## src/rtl/fetch_unit.sv

```systemverilog
// Instruction fetch front end: PC register feeding a 2-entry {pc, instruction} prefetch buffer.
// Fetched word shows on the head one edge after fetch when empty; fetching holds on stall, full buffer, halt or fault.
module fetch_unit #(
    parameter logic [31:0] TEXT_BASE = 32'h00200000,
    parameter logic [31:0] RESET_PC  = 32'h00200005
) (
    input  logic        clk,
    input  logic        reset,
    output logic [31:0] instruction_address,
    input  logic [31:0] instruction,
    input  logic        stall,
    input  logic        branch_taken,
    input  logic [31:0] branch_target,
    input  logic        inst_ready,
    output logic        inst_valid,
    output logic [31:0] inst_out,
    output logic [31:0] pc_out,
    output logic        halted,
    output logic        fault
);

    logic [31:0] pc_q, pc_d;
    logic [1:0]  cnt_q, cnt_d;
    logic [31:0] pc0_q, pc0_d, ins0_q, ins0_d;
    logic [31:0] pc1_q, pc1_d, ins1_q, ins1_d;
    logic        halted_q, halted_d;
    logic        fault_q, fault_d;

    logic pop, fetch, push, is_bad, is_halt;

    always_comb begin
        pc_d     = pc_q;
        cnt_d    = cnt_q;
        pc0_d    = pc0_q;
        ins0_d   = ins0_q;
        pc1_d    = pc1_q;
        ins1_d   = ins1_q;
        halted_d = halted_q;
        fault_d  = fault_q;

        pop     = (cnt_q != 2'd0) && inst_ready;
        fetch   = !halted_q && !fault_q && !stall && !branch_taken
                  && ((cnt_q != 2'd2) || pop);
        is_bad  = (instruction == 32'hFFFF_FFFF);
        is_halt = (instruction[31:27] == 5'b11111) && !is_bad;
        push    = fetch && !is_bad;

        if (branch_taken) begin
            // Redirect wins over everything: buffer flushed, same-edge pop and fetch dropped.
            cnt_d    = 2'd0;
            halted_d = 1'b0;
            if (branch_target < TEXT_BASE) begin
                fault_d = 1'b1;
            end else begin
                pc_d = branch_target;
            end
        end else begin
            if (fetch) begin
                if (is_bad) begin
                    fault_d = 1'b1;
                end else if (is_halt) begin
                    halted_d = 1'b1;
                end else begin
                    pc_d = pc_q + 32'd1;
                end
            end

            case ({push, pop})
                2'b11: begin
                    if (cnt_q == 2'd2) begin
                        pc0_d  = pc1_q;
                        ins0_d = ins1_q;
                        pc1_d  = pc_q;
                        ins1_d = instruction;
                    end else begin
                        pc0_d  = pc_q;
                        ins0_d = instruction;
                    end
                end
                2'b10: begin
                    if (cnt_q == 2'd0) begin
                        pc0_d  = pc_q;
                        ins0_d = instruction;
                    end else begin
                        pc1_d  = pc_q;
                        ins1_d = instruction;
                    end
                    cnt_d = cnt_q + 2'd1;
                end
                2'b01: begin
                    pc0_d  = pc1_q;
                    ins0_d = ins1_q;
                    cnt_d  = cnt_q - 2'd1;
                end
                default: ;
            endcase
        end
    end

    always_ff @(posedge clk or posedge reset) begin
        if (reset) begin
            pc_q     <= RESET_PC;
            cnt_q    <= 2'd0;
            pc0_q    <= 32'd0;
            ins0_q   <= 32'd0;
            pc1_q    <= 32'd0;
            ins1_q   <= 32'd0;
            halted_q <= 1'b0;
            fault_q  <= 1'b0;
        end else begin
            pc_q     <= pc_d;
            cnt_q    <= cnt_d;
            pc0_q    <= pc0_d;
            ins0_q   <= ins0_d;
            pc1_q    <= pc1_d;
            ins1_q   <= ins1_d;
            halted_q <= halted_d;
            fault_q  <= fault_d;
        end
    end

    assign instruction_address = pc_q;
    assign inst_valid          = (cnt_q != 2'd0);
    assign inst_out            = ins0_q;
    assign pc_out              = pc0_q;
    assign halted              = halted_q;
    assign fault               = fault_q;

endmodule

```

## config.mk

```make
export PLATFORM = ihp-sg13g2
export DESIGN_NAME = fetch_unit
export DESIGN_NICKNAME = d
export VERILOG_FILES = /design/src/rtl/fetch_unit.sv
export SDC_FILE = /design/constraint.sdc
export NUM_CORES = 1
export LEC_CHECK = 0
export BUFFER_PORTS_ARGS = -buffer_cell sg13g2_buf_2
export CORE_MARGIN = 20
export CORE_UTILIZATION = 34
export CTS_CLUSTER_SIZE = 8
export DETAILED_ROUTE_END_ITERATION = 8
export PLACE_DENSITY_LB_ADDON = 0.05
export REMOVE_ABC_BUFFERS = 1
export SYNTH_ARGS = -nofsm -noshare
export SYNTH_HDL_FRONTEND = slang
export SYNTH_SLANG_ARGS = --single-unit
```

## constraint.sdc

```tcl
create_clock -name clk -period 4.6 [get_ports clk]
set_clock_uncertainty 0.05 [all_clocks]
set_input_delay 0.46 -clock clk [delete_from_list [all_inputs] [get_ports clk]]
set_output_delay 0.46 -clock clk [all_outputs]
set_load 0.005 [all_outputs]
```

Word-level counts from Yosys, hierarchy flattened
Cells that the tools add are included.
- register bits: 164
- logic and storage cells: 80
- output and inout port bits: 99
- input port bits: 69
- bitwise gates (word level): 1
- eq/ne operators: 14
- $add $sub $neg: 3
- $lt $le $gt $ge: 1
- reductions and logical operators: 26
- mux-type cells: 27
- operators by type and width (kind ; count):
    32-bit 2-to-1 mux ; 13
    32-bit one-hot mux with 3 select lines ; 2
    32-bit one-hot mux with 2 select lines ; 2
    32-bit by 1-bit adder with 32-bit output (second input constant) ; 1
    32-bit == test (second input constant) ; 1
    32-bit by 22-bit less-than comparator with 1-bit output (second input constant) ; 1
    2-bit != test (second input constant) ; 7
    2-bit nonzero test ; 5
    3-bit AND reduction ; 3
    1-bit 2-to-1 mux ; 8
    4-bit AND reduction ; 2
    1-bit logical AND ; 7
    2-bit == test (second input constant) ; 3
    3-bit nonzero test ; 2
    5-bit == test (second input constant) ; 1
    1-bit zero test ; 5
    2-bit one-hot mux with 2 select lines ; 1
    2-bit by 1-bit adder with 2-bit output (second input constant) ; 1
    2-bit by 1-bit == test with 1-bit output (second input constant) ; 1
    2-bit zero test ; 1
    2-bit 2-to-1 mux ; 1
    2-bit by 1-bit != test with 1-bit output (second input constant) ; 1
    2-bit by 1-bit subtractor with 2-bit output (second input constant) ; 1
    1-bit logical OR ; 1
    1-bit NOT ; 1

Logic depth before layout (Yosys ltp)
Gate-level depths: netlist of run 1.
- depth in word-level cells: 9
- depth in mapped cells: 10

Worst setup path before layout of run 1
OpenSTA, ideal clock, no wires.
- path kind: input to register
- start point: input port branch_taken
- end point: register pc0_q[22] (netlist: pc_out[22])
- stages: 9
- library setup time: 0.129 ns
- path slack: 2.984 ns
- arrival time: 1.437 ns
- path buffers: 4
- cells stage by stage: buf_4 -> nor4_2 -> nand3b_1 -> a21o_1 -> buf_4 -> and2_2 -> buf_16 -> buf_16 -> o21ai_1
- longest elaborated chain between the ends: 7
- elaborated cells between the ends (all ways): 12
- those cells by class: eq/ne (4); mux (1); bitwise (1); reduce/logical (6)
- RTL lines (item ; line ; RTL):
    start, declared ; 12 ; input logic branch_taken,
    1-bit zero test ; 42 ; fetch = !halted_q && !fault_q && !stall && !branch_taken
    1-bit logical AND ; 42 ;
    1-bit logical AND ; 43 ; && ((cnt_q != 2'd2) || pop);
    1-bit logical AND ; 46 ; push = fetch && !is_bad;
    2-bit == test or 2-bit by 1-bit == test with 1-bit output (tied branches) ; 68 ; case ({push, pop})
    2-bit != test (no source line) or 3-bit nonzero test (tied branches) ; n/a ;
    3-bit AND reduction (no source line) ; n/a ;
    end signal, assigned ; 113 ; pc0_q <= pc0_d;
    end, declared ; 24 ; logic [31:0] pc0_q, pc0_d, ins0_q, ins0_d;
Several ways; a longest one is shown, not always the timed one.
A chain may end at the register's enable or synchronous reset.

Final worst setup path of run 1
- start point: input port instruction[19]
- end point: register ins0_q[19] (netlist: inst_out[19])
- longest elaborated chain between the ends: 6
- elaborated cells between the ends (all ways): 12
- those cells by class: eq/ne (5); mux (3); reduce/logical (4)
- RTL lines (item ; line ; RTL):
    start, declared ; 10 ; input logic [31:0] instruction,
    32-bit == test ; 44 ; is_bad = (instruction == 32'hFFFF_FFFF);
    1-bit zero test ; 46 ;
    1-bit logical AND ; 46 ;
    2-bit == test or 2-bit by 1-bit == test with 1-bit output (tied branches) ; 68 ;
    2-bit != test (no source line) or 3-bit nonzero test (tied branches) ; n/a ;
    3-bit AND reduction (no source line) ; n/a ;
    end signal, assigned ; 114 ; ins0_q <= ins0_d;
    end, declared ; 24 ;
Several ways; a longest one is shown, not always the timed one. The select of a mux whose other input is x is not followed.

==> results of run 1 <==
-- metrics by stage --
step | instance area [um^2] | hold slack, ns | worst slack [ns] | utilization (%) | total power, mW
6_report | 19430 | 0.2035 | 2.355 | 40.74 | 4.639
5_1_grt | 19430 | 0.1762 | 2.164 | 40.74 | 4.841
3_5_place_dp | 17900 | 0.2290 | 1.974 | 37.54 | 3.144
4_1_cts | 19430 | 0.1687 | 2.373 | 40.74 | 4.682
2_1_floorplan | 15460 | 0.2246 | 1.092 | - | 2.827
3_3_place_gp | 17900 | 0.2271 | 2.072 | 37.54 | 3.147
-- routing by layer --
layer	routed length (um)	up-vias	GRT usage, %	part of all wire [%]
Metal1	-	4160	-	-
Metal2	22400	3866	19.52	51
Metal3	20620	100	14.25	47
Metal4	624	3	0.08179	1.4
Metal5	8	-	0	0.018
-- logic make-up (layout without fill, tap and decap cells) --
| group | count (synthesis) | after routing |
|---|---|---|
| AO/OA/AOI/OAI | 288 | 288 |
| AND/OR/NAND/NOR | 278 | 278 |
| buffers and inverters | 173 | 418 |
| flip-flops | 164 | 164 |
| multiplexers | 69 | 69 |
-- state kept, by name (all words and copies together) (netlist names) --
signal	cells
pc_out	32
inst_out	32
instruction_address	32
fault	1
halted	1
pc1_q	32
cnt_q	2
ins1_q	32
-- worst min-delay path by stage --
stage                           startpoint                      to  slack [ns]  depth (start not counted)
final                     branch_target[2]  instruction_address[2]        0.20                          2
after global placement         inst_out[4]             inst_out[4]        0.23                          2
after global routing      branch_target[2]  instruction_address[2]        0.18                          2
after detailed placement      inst_out[30]            inst_out[30]        0.23                          2
after CTS                 branch_target[2]  instruction_address[2]        0.17                          2
after floorplan                inst_out[0]             inst_out[0]        0.22                          2
-- where the power goes --
group          total (mW)  internal [mW]  switching (mW)
registers            2.53           2.36           0.167
clock network        1.52           1.03           0.486
logic               0.593          0.296           0.297
total                4.64           3.69           0.949
-- synthesized netlist by cell type (5+ instances only) --
cell type and count:
nor2_1 46, buf_2 27, inv_1 71, nand3_1 112
nand4_1 21, nor3_1 8, a21oi_1 17, a22oi_1 25
mux2_1 69, a221oi_1 71, dfrbpq_1 164, nor4_2 6
buf_16 7, nor4_1 7, nand2_1 18, buf_1 50
nand2b_1 24, and2_1 5, o21ai_1 142, buf_8 8
or2_1 8, a21o_1 33, buf_4 10
-- area by class of cell --
type / count / share of cell area (%)
clock inverter: 4 / 0.1121
clock buffer: 49 / 7.743
inverter: 71 / 1.990
sequential: 164 / 41.36
multi-input combinational: 635 / 36.25
timing repair buffer: 294 / 12.54
==> flow_metrics.tcl, run 1 <==
set metrics [dict create \
    status "complete, but fails checks" \
    violations "fanout limit" \
    multi_input_area_um2 7042 \
    via_count 8129 \
    ff_latch_area_um2 8034 \
    globalRouteOverflowTotal 0 \
    worstSetupStartpoint "instruction[19]" \
    worst_pin_slew_ns 0.5589 \
    synth_area_um2 16720 \
    ant_nets 0 \
    synth.top_cell.area_share_pct 48.05 \
    ys_ff_latch 164 \
    gp_congestion 0.5288 \
    nFillCells 3027 \
    synth_comb_area_leader "compound AO/OA/AOI/OAI gates" \
    drtIter0Drc 402 \
    drv_slew 0 \
    clock_sinks 164 \
    synth-simple-area-share_pct 15.70 \
    hold_violations 0 \
    tapCellCount 0 \
    critical_path_class "input port to flip-flop" \
    grt_pass1_vias 8833 \
    peakVddDrop_v 0.005938 \
    clk_latency_ns 0.37 \
    row_count 57 \
    layout.nets 1284 \
    crit_family "buffers and inverters" \
    netlist_top_cells_area "dfrbpq_1, o21ai_1, mux2_1" \
    worstPathCellList "buf_2, nand4_1, nor4_2, a21o_1, buf_1, buf_1, buf_1, buf_1, buf_1, nand3_1, o21ai_1" \
    endpoint_kind "flip-flop" \
    critPathSlowestCell "nor4_2" \
    cp.arrival_ns 2.43 \
    crit_top_cell "buf_1" \
    worstSetupPathDepth 11 \
    rsz0062_at_grt "false" \
    seq_area_frac_synth_pct 48.05 \
    instances_no_fill 1217 \
    numPortBuffers 167 \
    synth_xor_area_share_pct 0 \
    endpoint "inst_out[19]" \
    cts_setup_buffers 0 \
    dieArea_um2 68520 \
    maxCapViolations 0 \
    maxSlewHeadroom_pct 77.71 \
    cts_hold_buf 0 \
    power_density_nw_per_um2 238.8 \
    cts_made_buffers 49 \
    crit_fanout 8 \
    design.core.area_um2 47680 \
    die-height_um 261.8 \
    yosysTopAreaCell "dfrbpq_1" \
    r2r-start "halted" \
    crit_path_start_kind "input port" \
    htree_levels 5 \
    synth_cells 972 \
    worstPathRequired_ns 4.79 \
    layout_common_cells "buf_2, dfrbpq_1, o21ai_1" \
    fmax_mhz 445.4 \
    ff2ff_path_depth 9 \
    drive_gt1_share_pct 18.57 \
    post_cts_resized 0 \
    synthFlopType "dfrbpq_1" \
    post-route-drc-count 0 \
    die_w_um 261.8 \
    track_usage_pct 8.332 \
    n_antenna_cell 0 \
    yosys_warnings 1 \
    path_buf_inv 6 \
    setup-tns-final_ns 0 \
    cts_tree "done" \
    synth.avg_cell_area_um2 17.20 \
    drt_first_pass_iters 5 \
    fin_crit_sh_pct 48.81 \
    fanout_violations 1 \
    hp-class "input port to flip-flop" \
    cts_root_buffer "buf_8" \
    min_period_ns 2.245 \
    syn_to_final_growth_pct 16.17 \
    antenna_found_initial 0 \
    synth.distinct_cells 32 \
    viasPerCell 6.680 \
    setup_viol 0 \
    mostFrequentLayoutCell "buf_2" \
    clock_path_buffers 3 \
    dpl.cell_count 1164 \
    critPathMaxStageDelay_ns 0.31 \
    r2r_end "inst_out[30]" \
    synth_compound_area_share_pct 18.92 \
    initial_utilization_pct 35.07 \
    clkTransAtPathRegs_ns 0.03 \
    rrSetupSlack_ns 2.57 \
    io_pins 168 \
    wire_per_inst_um 35.87 \
    yosys-mux-area-fraction_pct 7.487 \
    grt_pass1_wl_um 65610 \
    wl_um 43660 \
    grt_max_degree 17 \
    p_leak_nw 1871 \
    place_hpwl_um 33510 \
]
Note: power is estimated with default switching activity, not from simulation.
==> run 2: changes to the inputs <==
==> constraint.sdc (replaced) <==
create_clock -name clk -period 1.9 [get_ports clk]
set_clock_uncertainty 0.05 [all_clocks]
set_input_delay 0.19 -clock clk [delete_from_list [all_inputs] [get_ports clk]]
set_output_delay 0.19 -clock clk [all_outputs]
set_load 0.005 [all_outputs]
==> flow_metrics.tcl, run 2 (synthesis results as in run 1) <==
set metrics [dict create \
    status "complete, but fails checks" \
    violations "fanout limit" \
    fin_crit_sh_pct 94.48 \
    hold_violations 0 \
    route.metal4.wl_um 620 \
    rsz0062_at_grt "false" \
    worstSetupStartpoint "instruction[7]" \
    drtIter0Drc 426 \
    ant_nets 0 \
    clock_path_buffers 3 \
    critPathSlowestCell "dlygate4sd3_1" \
    dieArea_um2 68520 \
    die-height_um 261.8 \
    worstPathCellList "dlygate4sd3_1, buf_2, nand4_1, or4_1, nor4_2, buf_2, buf_1, a221oi_1, o21ai_1" \
    drv_slew 0 \
    htree_levels 5 \
    io_pins 168 \
    maxCapViolations 0 \
    setup-tns-final_ns 0 \
    peakVddDrop_v 0.006936 \
    cts_tree "done" \
    crit_top_cell "buf_2" \
    endpoint "pc_out[31]" \
    maxSlewHeadroom_pct 84.51 \
    globalRouteOverflowTotal 0 \
    tapCellCount 0 \
    wire_per_inst_um 34.80 \
    row_count 57 \
    setup_viol 0 \
    r2r_end "pc_out[31]" \
    cts_root_buffer "buf_8" \
    fanout_violations 1 \
    via_count 8475 \
    design.core.area_um2 47680 \
    min_period_ns 1.795 \
    cts_made_buffers 49 \
    grt_pass1_wl_um 67950 \
    wl_metal2_um 22950 \
    wl_um 45070 \
    p_leak_nw 1821 \
    critPathMaxStageDelay_ns 0.35 \
    layout.nets 1362 \
    hp-class "input port to flip-flop" \
    post_cts_resized 0 \
    ff2ff_path_depth 7 \
    mostFrequentLayoutCell "buf_2" \
    drt_first_pass_iters 4 \
    postPlaceCellArea_um2 18310 \
    drive_gt1_share_pct 20.15 \
    wl_metal3_um 21500 \
    endpoint_kind "flip-flop" \
    layout_common_cells "buf_2, dfrbpq_1, o21ai_1" \
    post-route-drc-count 0 \
    fmax_mhz 557.1 \
    setup_slack_ns 0.1050 \
    holdWs_ns 0.01342 \
    initial_utilization_pct 35.07 \
    clk_latency_ns 0.38 \
    clock_sinks 164 \
    rrSetupSlack_ns 0.26 \
    power_mw 11.34 \
    clkTransAtPathRegs_ns 0.03 \
    place_ws_ns 0.1054 \
    grt_pass1_vias 9021 \
    cp.arrival_ns 1.97 \
    antenna_found_initial 0 \
    numPortBuffers 167 \
    power_density_nw_per_um2 551.7 \
    syn_to_final_growth_pct 22.90 \
    viasPerCell 6.544 \
    n_antenna_cell 0 \
    worst_pin_slew_ns 0.3883 \
    place_hpwl_um 34560 \
    r2r-start "halted" \
    gp_congestion 0.5302 \
    worstPathRequired_ns 2.08 \
    critical_path_class "input port to flip-flop" \
    grt_max_degree 17 \
    crit_fanout 8 \
    track_usage_pct 8.632 \
    die_w_um 261.8 \
    crit_path_start_kind "input port" \
    cts_setup_buffers 0 \
    fin_area_um2 20550 \
]
==> run 2: cell types whose count changed in the layout (fill, tap and decap cells not counted), sizes merged <==
cell / before / now
buf: 343 / 377
dlygate4sd3: 0 / 44
==> run 2: cell type report <==
cell class                 instances  area, um^2
clock buffer                      49        1504
fill                            2961       27130
timing repair buffer             372        3562
multi-input combinational        635        7042
sequential                       164        8034
inverter                          71       386.5
clock inverter                     4       21.77
==> run 2: critical path, delay by kind of cell <==
kind	cells	cell delay (ns)
compound gates	2	0.26
buf+inv	4	0.85
simple gates	3	0.68
==> run 2: worst min-delay path by stage <==
stage                       from          end  slack, ns  cells after the start
global placement     inst_out[2]  inst_out[2]       0.23                      2
finish              branch_taken     cnt_q[0]       0.01                      2
CTS                 branch_taken     cnt_q[0]      0.003                      2
floorplan           branch_taken     cnt_q[0]       0.20                      1
detailed placement    pc_out[28]   pc_out[28]       0.23                      2
global route        branch_taken     cnt_q[0]      0.006                      2
==> run 2: layer usage <==
| layer | track usage (%) | part of all wire [%] |
|---|---|---|
| Metal3 | 14.74 | 48 |
| Metal4 | 0.02517 | 1.4 |
| Metal2 | 20.31 | 51 |
| Metal5 | 0 | 0 |
==> run 2: power breakdown <==
part	internal [mW]	switching [mW]	total [mW]
Sequential	5.71	0.414	6.13
Clock	2.50	1.19	3.69
Combinational	0.788	0.730	1.52
Total	9.00	2.33	11.3
==> run 2: what timing repair did <==
action                                 CTS  global route
hold buffers                            44             0
endpoints found under the hold margin   44             0
setup endpoints to repair                0             0
==> run 2: per-stage QoR <==
step / utilization, % / cells
global route: 43.10 / 1295
detailed placement: 38.39 / 1198
CTS: 43.10 / 1295
floorplan: - / 870
finish: 43.10 / 1295
global placement: 38.39 / 1198
